--- src/rtl/crc_engine.sv ---
// crc_engine: serial MSB-first CRC generator/checker with a residue flag and
// step-handshaked serial output of the (optionally complemented) CRC.
module crc_engine #(
    parameter int unsigned      WIDTH      = 5,
    parameter logic [WIDTH-1:0] POLY       = 5'h09,
    parameter logic [WIDTH-1:0] INIT       = 5'h09,
    parameter logic [WIDTH-1:0] RESIDUE    = 5'h00,
    parameter bit               OUT_INVERT = 1'b0,
    parameter int unsigned      CNT_W      = 16
) (
    input  logic             crcinclk,
    input  logic             reset_n,
    input  logic             start,
    input  logic             bit_valid,
    input  logic             crcbitin,
    input  logic             out_start,
    input  logic             out_step,
    output logic [WIDTH-1:0] crc,
    output logic             crc_ok,
    output logic [CNT_W-1:0] bitcount,
    output logic             crcbitout,
    output logic             out_valid,
    output logic             out_done
);

    localparam int unsigned         SCNT_W    = $clog2(WIDTH + 1);
    localparam logic [SCNT_W-1:0]   SCNT_LAST = SCNT_W'(WIDTH - 1);
    localparam logic [WIDTH-1:0]    OUT_MASK  = {WIDTH{OUT_INVERT}};

    typedef enum logic [1:0] {
        ST_IDLE  = 2'd0,
        ST_ACCUM = 2'd1,
        ST_SHIFT = 2'd2
    } state_e;

    state_e             state_q, state_d;
    logic [WIDTH-1:0]   crc_q, crc_d;
    logic [CNT_W-1:0]   bitcount_q, bitcount_d;
    logic [WIDTH-1:0]   sreg_q, sreg_d;
    logic [SCNT_W-1:0]  scnt_q, scnt_d;
    logic               out_valid_q, out_valid_d;
    logic               out_done_q, out_done_d;
    logic [WIDTH-1:0]   fold_s;

    function automatic logic [WIDTH-1:0] crc_fold(input logic [WIDTH-1:0] cur,
                                                  input logic din);
        logic fb;
        fb = din ^ cur[WIDTH-1];
        return {cur[WIDTH-2:0], 1'b0} ^ (fb ? POLY : {WIDTH{1'b0}});
    endfunction

    function automatic logic [CNT_W-1:0] sat_inc(input logic [CNT_W-1:0] cnt);
        return (cnt == {CNT_W{1'b1}}) ? cnt : cnt + {{(CNT_W-1){1'b0}}, 1'b1};
    endfunction

    assign fold_s = crc_fold(crc_q, crcbitin);

    // Next-state logic; start overrides everything, and a bit folded on the
    // out_start edge is included in the value loaded for serial output.
    always_comb begin
        state_d     = state_q;
        crc_d       = crc_q;
        bitcount_d  = bitcount_q;
        sreg_d      = sreg_q;
        scnt_d      = scnt_q;
        out_valid_d = out_valid_q;
        out_done_d  = 1'b0;
        if (start) begin
            crc_d       = bit_valid ? crc_fold(INIT, crcbitin) : INIT;
            bitcount_d  = {{(CNT_W-1){1'b0}}, bit_valid};
            sreg_d      = {WIDTH{1'b0}};
            scnt_d      = {SCNT_W{1'b0}};
            out_valid_d = 1'b0;
            state_d     = bit_valid ? ST_ACCUM : ST_IDLE;
        end else begin
            case (state_q)
                ST_IDLE, ST_ACCUM: begin
                    if (bit_valid) begin
                        crc_d      = fold_s;
                        bitcount_d = sat_inc(bitcount_q);
                        state_d    = ST_ACCUM;
                    end else begin
                        state_d    = state_q;
                    end
                    if (out_start) begin
                        sreg_d      = crc_d ^ OUT_MASK;
                        scnt_d      = {SCNT_W{1'b0}};
                        out_valid_d = 1'b1;
                        state_d     = ST_SHIFT;
                    end else begin
                        out_valid_d = 1'b0;
                    end
                end
                ST_SHIFT: begin
                    if (out_step && out_valid_q) begin
                        sreg_d = {sreg_q[WIDTH-2:0], 1'b0};
                        scnt_d = scnt_q + {{(SCNT_W-1){1'b0}}, 1'b1};
                        if (scnt_q == SCNT_LAST) begin
                            out_valid_d = 1'b0;
                            out_done_d  = 1'b1;
                            state_d     = ST_IDLE;
                        end else begin
                            out_valid_d = 1'b1;
                        end
                    end else begin
                        out_valid_d = out_valid_q;
                    end
                end
                default: begin
                    out_valid_d = 1'b0;
                    state_d     = ST_IDLE;
                end
            endcase
        end
    end

    // State and datapath registers.
    always_ff @(posedge crcinclk or negedge reset_n) begin
        if (!reset_n) begin
            state_q     <= ST_IDLE;
            crc_q       <= INIT;
            bitcount_q  <= {CNT_W{1'b0}};
            sreg_q      <= {WIDTH{1'b0}};
            scnt_q      <= {SCNT_W{1'b0}};
            out_valid_q <= 1'b0;
            out_done_q  <= 1'b0;
        end else begin
            state_q     <= state_d;
            crc_q       <= crc_d;
            bitcount_q  <= bitcount_d;
            sreg_q      <= sreg_d;
            scnt_q      <= scnt_d;
            out_valid_q <= out_valid_d;
            out_done_q  <= out_done_d;
        end
    end

    assign crc       = crc_q;
    assign crc_ok    = (crc_q == RESIDUE);
    assign bitcount  = bitcount_q;
    assign crcbitout = sreg_q[WIDTH-1];
    assign out_valid = out_valid_q;
    assign out_done  = out_done_q;

endmodule

--- config.mk ---
export PLATFORM = asap7
export DESIGN_NAME = crc_engine
export DESIGN_NICKNAME = d
export VERILOG_FILES = /design/src/rtl/crc_engine.sv
export SDC_FILE = /design/constraint.sdc
export NUM_CORES = 1
export LEC_CHECK = 0
export BUFFER_PORTS_ARGS = -buffer_cell BUFx3_ASAP7_75t_R
export CAP_MARGIN = 20
export CORE_MARGIN = 2
export CORE_UTILIZATION = 45
export CORNER = WC
export DETAILED_ROUTE_END_ITERATION = 12
export PLACE_DENSITY = 0.67
export SYNTH_ARGS = -nofsm -noshare
export SYNTH_HDL_FRONTEND = slang
export SYNTH_SLANG_ARGS = --single-unit
--- constraint.sdc ---
# times in ps, capacitances in fF
create_clock -name crcinclk -period 641 [get_ports crcinclk]
set_clock_uncertainty 15 [all_clocks]
set_input_delay 96.15 -clock crcinclk [delete_from_list [all_inputs] [get_ports crcinclk]]
set_output_delay 96.15 -clock crcinclk [all_outputs]
set_load 10 [all_outputs]
==> results.sh, run 1 <==
export IMPL_status="completed"
export IMPL_clk_pin_slew_worst_paths_ps=47
export IMPL_period_needed_ps=468
export IMPL_finalHoldViolCount=0
export IMPL_ys_top_cells_by_area="DFFASRHQNx1 (45%), AO21x1 (6.3%), INVx1 (5.5%), XNOR2x2 (4.6%), NAND2x1 (4.1%)"
export IMPL_tritoncts="built"
export IMPL_crit_type="register to register"
export IMPL_detail_route_drc_violations=0
export IMPL_max_freq_ghz=2.14
export IMPL_grt_setup_unrepaired="false"
export IMPL_clock_tree_buffer_depth=2
export IMPL_number_of_fill_cells_in_the_layout=341
export IMPL_synth_cells=204
export IMPL_vias_post_dr=1975
export IMPL_async_flop_share_pct=100
export IMPL_synth_top_area_share_pct=45.2
export IMPL_clock_tree_htree_level_count=2
export IMPL_setup_tns_final_ps=0
export IMPL_routed_wire_length_per_instance_um=1.65
export IMPL_rows=28
export IMPL_dr_pass1_iters=3
export IMPL_place_port_buffers=31
export IMPL_insertion_delay_ps=75
export IMPL_vdd_ir_drop_max_v=0.000654
export IMPL_syn_area_um2=27.7
export IMPL_die_area_um2=140
export IMPL_place_detailed_hpwl_um=406
export IMPL_cell_with_the_most_instances_after_synthesis="INVx1"
export IMPL_synth_lib_cells_used_distinct=28
export IMPL_antenna_violating_nets_post_route=0
export IMPL_slew_limit_headroom_pct=47.6
export IMPL_grt_util_all_layers_pct=4.78
export IMPL_post_cts_repair_setup_buffers=0
export IMPL_pwr_density_cell_mw_per_mm2=2700
export IMPL_cell_leakage_power_nw=348
export IMPL_ys_flop_type="DFFASRHQNx1"
export IMPL_cp_max_fo=5
export IMPL_floorplan_io_pins=32
export IMPL_synthesis_yosys_warnings=1
export IMPL_timing_final_crit_share_pct=73.0
export IMPL_regToRegSetupSlack_ps=173
export IMPL_postCtsResizedCells=0
export IMPL_floorplan_core_area_um2=58.8
export IMPL_wl_um=526
export IMPL_finalWeightedCongestion=0.553
export IMPL_data_required_time_of_the_critical_path_ps=668
export IMPL_synth_sequential_area_ratio_pct=45.2
export IMPL_cts_hold_buffers=0
export IMPL_syn_avg_cell_area_um2=0.136
export IMPL_synth_cells_most_frequent="INVx1 (35), DFFASRHQNx1 (33), AO21x1 (20)"
export IMPL_setup_worst_path_end_class="register"
export IMPL_clock_root_buffer="BUFx2"
export IMPL_numClockSinks=33
export IMPL_grt_ovfl_total=0
export IMPL_cap_violations=0
export IMPL_critPathLaunchType="register"
export IMPL_dr_first_iter_drc_count=89
export IMPL_vertical_die_dimension_um=11.8
export IMPL_most_congested_layer_reported_by_global_routing="M2"
export IMPL_globalRoutem4Util_pct=1.68
export IMPL_antenna_cells_inserted=0
export IMPL_drt_vias_per_instance=6.19
export IMPL_total_cts_buffers=5
export IMPL_synth_seq_cells=33
export IMPL_grt_start_max_net_pins=34
export IMPL_grt_pass1_wl_um=862
export IMPL_synth_area_leader_cell="DFFASRHQNx1"
export IMPL_fin_total_pwr_mw=0.0894
export IMPL_grt_m2_use_pct=10.3
export IMPL_synth_to_layout_area_growth_pct=19.6
export IMPL_first_global_vias=1745
export IMPL_drive_gt1_share_pct=27.4
export IMPL_place_detailed_instances=312
export IMPL_setup_viol_count_final=0
export IMPL_num_nets_final=270
export IMPL_initial_core_util_pct=47.1
export IMPL_post_layout_nonfiller_instances=319
export IMPL_worst_ep_arrival_time_ps=495
export IMPL_timing_hold_worst_class="primary input to async pin"
export IMPL_slew_viol_final=0
export IMPL_tightest_slew_ps=168
export IMPL_grt_util_m3_pct=9.65
export IMPL_chipWidth_um=11.8
==> area by class of cell <==
| cell class | instances | area [um^2] | share of cell area [%] |
|---|---|---|---|
| flip-flops and latches | 33 | 12.5 | 37.8 |
| well taps | 56 | 1.63 | 4.93 |
| tie cells | 33 | 1.44 | 4.36 |
| inverters | 35 | 1.53 | 4.62 |
| clock buffers | 7 | 0.612 | 1.85 |
| repair buffers | 31 | 2.71 | 8.19 |
| multi-input cells | 124 | 12.7 | 38.3 |
==> through the flow <==
step                      area [um^2]  hold WS [ps]  setup WS [ps]  util, %
final                            33.1          19.3            173     56.3
after global routing             33.1          15.7            167     56.3
after CTS                        33.1          20.5            177     56.3
after detailed placement         32.5          79.1            168     55.3
after global placement           32.5          77.9            173     55.3
after floorplan                  29.1          38.3            172        -
==> sequential cells by signal, summed over array words and instances (netlist names) <==
| name | count |
|---|---|
| bitcount | 16 |
| out_valid | 1 |
| out_done | 1 |
| scnt_q | 3 |
| sreg_q | 5 |
| state_q | 2 |
| crc | 5 |
==> worst paths after layout <==
| kind | startpoint | depth (start not counted) | to |
|---|---|---|---|
| max in group asynchronous | reset_n | 1 | crc[0] |
| min reg2reg | bitcount[15] | 1 | bitcount[15] |
| max | bitcount[3] | 5 | bitcount[11] |
| max reg2reg | bitcount[3] | 5 | bitcount[11] |
| min in group crcinclk | start | 2 | bitcount[15] |
| min | reset_n | 1 | bitcount[6] |
==> cell families after synthesis <==
kind of cell              synth area share, %
DFF                                      45.2
other                                   0.158
AOI/OAI and AO/OA                        16.7
xor gates and xnor gates                 5.26
buffers and inverters                    8.89
and+or+nand+nor                          23.8
==> where the power goes <==
group | internal (mW) | switching, mW
clock | 0.0115 | 0.0146
combinational | 0.00978 | 0.0162
sequential | 0.0336 | 0.00333
==> placed cells by master (no fill, tap or decap), drive strengths merged, types with 7 or more instances in the layout <==
master	count
INV	35
DFFASRHQN	33
NAND2	13
TIEHI	33
BUF	38
XNOR2	9
NOR2	12
AO21	20
AND2	10
AND3	12
OA21	7
==> critical path, cell delays in order (launching register included) <==
cell         delay [ps]
DFFASRHQNx1         124
OR4x1                71
OR3x1                64
OR5x1                90
OR2x2                46
AOI211x1             22
==> layer usage <==
| metal | wire length, um | vias to the layer above |
|---|---|---|
| M1 | - | 760 |
| M2 | 202 | 1087 |
| M3 | 270 | 99 |
| M4 | 33 | 29 |
| M5 | 20 | 0 |
| M6 | 0 | 0 |
| M7 | 0 | - |
No activity file was read; power rests on OpenSTA's default activity.
==> run 2: changes to the inputs <==
==> constraint.sdc (replaced) <==
# times in ps, capacitances in fF
create_clock -name crcinclk -period 485 [get_ports crcinclk]
set_clock_uncertainty 15 [all_clocks]
set_input_delay 72.75 -clock crcinclk [delete_from_list [all_inputs] [get_ports crcinclk]]
set_output_delay 72.75 -clock crcinclk [all_outputs]
set_load 10 [all_outputs]
==> results.sh, run 2 (synthesized netlist as in run 1, its figures left out) <==
export IMPL_beginning_of_the_worst_register_to_register_path="bitcount[15]"
export IMPL_num_nets_final=284
export IMPL_worstPathBufferInverterCount=0
export IMPL_vias_post_dr=2032
export IMPL_dr_pass1_iters=2
export IMPL_initial_core_util_pct=47.1
export IMPL_insertion_delay_ps=78
export IMPL_chipWidth_um=11.8
export IMPL_die_area_um2=140
export IMPL_clock_tree_htree_level_count=2
export IMPL_critPathLaunchType="register"
export IMPL_r2r_end="bitcount[4]"
export IMPL_detail_route_drc_violations=0
export IMPL_grt_util_all_layers_pct=4.71
export IMPL_pwr_density_cell_mw_per_mm2=3770
export IMPL_place_detailed_hpwl_um=407
export IMPL_vdd_ir_drop_max_v=0.00104
export IMPL_antenna_violating_nets_post_route=0
export IMPL_placement_setup_worst_slack_ps=45.7
export IMPL_vertical_die_dimension_um=11.8
export IMPL_grt_ovfl_total=0
export IMPL_slew_viol_final=0
export IMPL_number_of_fill_cells_in_the_layout=345
export IMPL_cp_max_stage_cell="DFFASRHQNx1"
export IMPL_finalWeightedCongestion=0.529
export IMPL_critical_path_max_stage_delay_ps=113
export IMPL_timing_hold_worst_class="primary input to async pin"
export IMPL_total_cts_buffers=5
export IMPL_clk_pin_slew_worst_paths_ps=52
export IMPL_worst_path_dominant_cell_family="simple AND/OR/NAND/NOR gates"
export IMPL_antenna_cells_inserted=0
export IMPL_sequential_cell_area_um2=12.5
export IMPL_setup_slack_ps=41.3
export IMPL_place_port_buffers=31
export IMPL_synth_to_layout_area_growth_pct=24.2
export IMPL_floorplan_io_pins=32
export IMPL_tightest_slew_ps=154
export IMPL_grt_setup_unrepaired="false"
export IMPL_numClockSinks=33
export IMPL_post_cts_repair_setup_buffers=0
export IMPL_setup_tns_final_ps=0
export IMPL_tritoncts="built"
export IMPL_multiInputGateArea_um2=12.7
export IMPL_cp_cell_sequence="OR4x1, OR3x1, OA211x2, XNOR2x2, AND2x2"
export IMPL_drive_gt1_share_pct=31.3
export IMPL_floorplan_core_area_um2=58.8
export IMPL_crit_type="register to register"
export IMPL_period_needed_ps=444
export IMPL_largest_register_ffs=16
export IMPL_drt_vias_per_instance=6.08
export IMPL_clock_tree_buffer_depth=2
export IMPL_routed_wire_length_per_instance_um=1.59
export IMPL_rows=28
export IMPL_regToRegSetupSlack_ps=41
export IMPL_grt_start_max_net_pins=34
export IMPL_timing_reg2reg_worst_path_depth=5
export IMPL_layout_cell_area_non_filler_um2=34.4
export IMPL_cell_leakage_power_nw=372
export IMPL_slew_limit_headroom_pct=52.0
export IMPL_layout_common_cells="INVx1 (35), DFFASRHQNx1 (33), TIEHIx1 (33)"
export IMPL_worst_ep_arrival_time_ps=482
export IMPL_cp_max_fo=7
export IMPL_cap_violations=0
export IMPL_grt_pass1_wl_um=843
export IMPL_mostFrequentLayoutCell="INVx1"
export IMPL_detailed_place_area_um2=33.5
export IMPL_first_global_vias=1798
export IMPL_setup_worst_path_end_class="register"
export IMPL_finalHoldViolCount=0
export IMPL_status="completed"
export IMPL_setup_viol_count_final=0
export IMPL_dr_first_iter_drc_count=48
export IMPL_clock_root_buffer="BUFx2"
export IMPL_data_required_time_of_the_critical_path_ps=523
export IMPL_timing_final_crit_share_pct=91.5
export IMPL_max_freq_ghz=2.25
export IMPL_wl_um=532
run 2: changes by cell type in the layout (fill, tap and decap cells not counted), sizes merged:
cell  previous run  this run
BUF             38        52
INV             35        36
run 2: area by class of cell:
cell class,count,area share [%]
clock buffer,7,2.25
clock inverter,1,0.254
inverter,35,4.45
multi-input combinational,124,36.9
sequential,33,36.4
tap,56,4.75
tie,33,4.20
timing repair buffer,45,10.9
run 2: what timing repair did:
item | CTS | global route
resized for setup | 0 | 0
hold buffers | 1 | 0
endpoints found under the hold margin | 31 | 0
run 2: how the worst max path moves through the flow:
stage	startpoint	depth (start not counted)	slack, ps	to
after global placement	bitcount[15]	5	49	bitcount[4]
after floorplan	bitcount[2]	5	16	bitcount[14]
after CTS	bitcount[15]	5	39	bitcount[4]
after detailed placement	bitcount[15]	5	46	bitcount[4]
final	bitcount[15]	5	41	bitcount[4]
after global routing	bitcount[2]	5	27	bitcount[11]
run 2: routing by layer:
metal / GRT usage [%] / wire, um / part of all wire, %
M2: 9.75 / 186 / 35
M3: 9.63 / 270 / 51
M4: 1.88 / 54 / 10
M5: 1.69 / 21 / 3.9
M6: 0 / 0 / 0
M7: 0 / 0 / 0
run 2: through the flow:
stage | power (mW) | utilization [%] | hold WS (ps) | cells
finish | 0.130 | 58.5 | 11.7 | 334
global route | 0.134 | 58.5 | 7.38 | 334
CTS | 0.131 | 58.5 | 8.37 | 334
detailed placement | 0.0861 | 56.9 | 77.2 | 325
global placement | 0.0859 | 56.9 | 74.8 | 325
floorplan | 0.0785 | - | 14.9 | 236
run 2: where the power goes:
part	internal, mW	switching, mW	total, mW	leakage (nW)
clock	0.0226	0.0223	0.0449	14.6
combinational	0.0138	0.0224	0.0365	291
sequential	0.0444	0.00376	0.0482	66.3
total	0.0808	0.0484	0.130	372
==> run 3: changes to the inputs <==
--- a/config.mk
+++ b/config.mk
@@ -10,6 +10,7 @@
 export CORE_MARGIN = 2
 export CORE_UTILIZATION = 45
 export CORNER = WC
+export CTS_BUF_LIST = BUFx2_ASAP7_75t_R
 export DETAILED_ROUTE_END_ITERATION = 12
 export PLACE_DENSITY = 0.67
 export SYNTH_ARGS = -nofsm -noshare
==> results.sh, run 3 (synthesized netlist as in run 1, its figures left out) <==
export IMPL_postCtsResizedCells=0
export IMPL_floorplan_core_area_um2=58.8
export IMPL_clock_root_buffer="BUFx2"
export IMPL_chipWidth_um=11.8
export IMPL_tightest_slew_ps=153
export IMPL_power_combinational_fraction_pct=31.3
export IMPL_placement_setup_worst_slack_ps=45.7
export IMPL_place_detailed_hpwl_um=407
export IMPL_post_cts_repair_setup_buffers=0
export IMPL_critical_path_endpoint="bitcount[4]"
export IMPL_layout_common_cells="INVx1 (35), DFFASRHQNx1 (33), TIEHIx1 (33)"
export IMPL_place_port_buffers=31
export IMPL_cts_hold_buffers=1
export IMPL_slew_viol_final=0
export IMPL_critPathLaunchType="register"
export IMPL_antenna_violating_nets_post_route=0
export IMPL_cap_violations=0
export IMPL_clk_pin_slew_worst_paths_ps=52
export IMPL_slew_limit_headroom_pct=52.1
export IMPL_setup_slack_ps=40.9
export IMPL_grt_start_max_net_pins=34
export IMPL_mostFrequentLayoutCell="INVx1"
export IMPL_clock_tree_buffer_depth=2
export IMPL_numClockSinks=33
export IMPL_cp_max_fo=7
export IMPL_insertion_delay_ps=78
export IMPL_finalWeightedCongestion=0.529
export IMPL_tritoncts="built"
export IMPL_detailed_place_area_um2=33.5
export IMPL_routed_wire_length_per_instance_um=1.58
export IMPL_period_needed_ps=444
export IMPL_setup_viol_count_final=0
export IMPL_layout_cell_area_non_filler_um2=34.1
export IMPL_hold_slack_ps=11.9
export IMPL_max_freq_ghz=2.25
export IMPL_clock_tree_htree_level_count=2
export IMPL_wl_um=529
export IMPL_timing_final_crit_share_pct=91.6
export IMPL_dr_first_iter_drc_count=48
export IMPL_vias_post_dr=2011
export IMPL_data_required_time_of_the_critical_path_ps=523
export IMPL_die_area_um2=140
export IMPL_setup_tns_final_ps=0
export IMPL_status="completed"
export IMPL_drive_gt1_share_pct=31.3
export IMPL_detail_route_drc_violations=0
export IMPL_num_nets_final=284
export IMPL_crit_type="register to register"
export IMPL_floorplan_io_pins=32
export IMPL_timing_reg2reg_worst_path_depth=5
export IMPL_vertical_die_dimension_um=11.8
export IMPL_largest_register_ffs=16
export IMPL_crit_start="bitcount[15]"
export IMPL_power_switching_share_pct=41.3
export IMPL_multiInputGateArea_um2=12.7
export IMPL_antenna_cells_inserted=0
export IMPL_beginning_of_the_worst_register_to_register_path="bitcount[15]"
export IMPL_grt_pass1_wl_um=845
export IMPL_initial_core_util_pct=47.1
export IMPL_vdd_ir_drop_max_v=0.000789
export IMPL_number_of_fill_cells_in_the_layout=346
export IMPL_regToRegSetupSlack_ps=41
export IMPL_worst_ep_arrival_time_ps=482
export IMPL_timing_hold_worst_class="primary input to async pin"
export IMPL_total_cts_buffers=5
export IMPL_power_sequential_fraction_pct=41.3
export IMPL_dr_pass1_iters=4
export IMPL_r2r_end="bitcount[4]"
export IMPL_pwr_density_cell_mw_per_mm2=3430
export IMPL_setup_worst_path_end_class="register"
export IMPL_p_switching_mw=0.0482
export IMPL_rows=28
export IMPL_grt_ovfl_total=0
export IMPL_grt_util_all_layers_pct=4.72
export IMPL_grt_setup_unrepaired="false"
export IMPL_drt_vias_per_instance=6.02
export IMPL_p_int_mw=0.0682
export IMPL_sequential_cell_area_um2=12.5
export IMPL_synth_to_layout_area_growth_pct=23.1
export IMPL_clock_power_share_pct=27.5
export IMPL_first_global_vias=1793
export IMPL_finalHoldViolCount=0
export IMPL_cell_leakage_power_nw=365
==> run 3: worst min-delay path by stage <==
stage / cells past startpoint / from / endpoint / slack [ps]
final: 2 / reset_n / bitcount[5] / 12
after global routing: 2 / start / bitcount[11] / 7
after CTS: 2 / start / bitcount[15] / 8
after detailed placement: 1 / bitcount[15] / bitcount[15] / 77
after global placement: 1 / bitcount[15] / bitcount[15] / 75
after floorplan: 0 / reset_n / crc[0] / 15
==> run 3: critical path, cell delays in order (launching register included) <==
cell,delay [ps]
DFFASRHQNx1,113
OR4x1,79
OR3x1,75
OA211x2,64
XNOR2x2,45
AND2x2,28
==> run 3: power by group through the flow <==
stage | Clock (mW) | Combinational (mW) | Sequential [mW]
6_report | 0.0321 | 0.0365 | 0.0482
5_1_grt | 0.0352 | 0.0382 | 0.0485
4_1_cts | 0.0332 | 0.0367 | 0.0482
3_5_place_dp | 0 | 0.0365 | 0.0495
3_3_place_gp | 0 | 0.0364 | 0.0495
2_1_floorplan | 0 | 0.0293 | 0.0492
==> run 3: layer usage <==
metal  vias to the layer above  global-route usage, %  routed length (um)
M3                         121                   9.57                 268
M7                           -                      0                   0
M5                           0                   1.69                  22
M1                         788                      -                   -
M4                          31                   1.88                  55
M2                        1071                   9.85                 182
M6                           0                      0                   0
==> run 3: final cells by class <==
type / instances / area share (%)
clock buffers: 5 / 1.07
clock inverters: 3 / 0.599
inverters: 35 / 4.49
multi-input cells: 124 / 37.2
flip-flops and latches: 33 / 36.7
well taps: 56 / 4.79
tie cells: 33 / 4.23
repair buffers: 45 / 10.9
==> run 3: per-stage QoR <==
step / util (%) / power (mW) / cells
after floorplan: - / 0.0785 / 236
after global placement: 56.9 / 0.0859 / 325
after detailed placement: 56.9 / 0.0861 / 325
after CTS: 58.0 / 0.118 / 334
after global routing: 58.0 / 0.122 / 334
final: 58.0 / 0.117 / 334
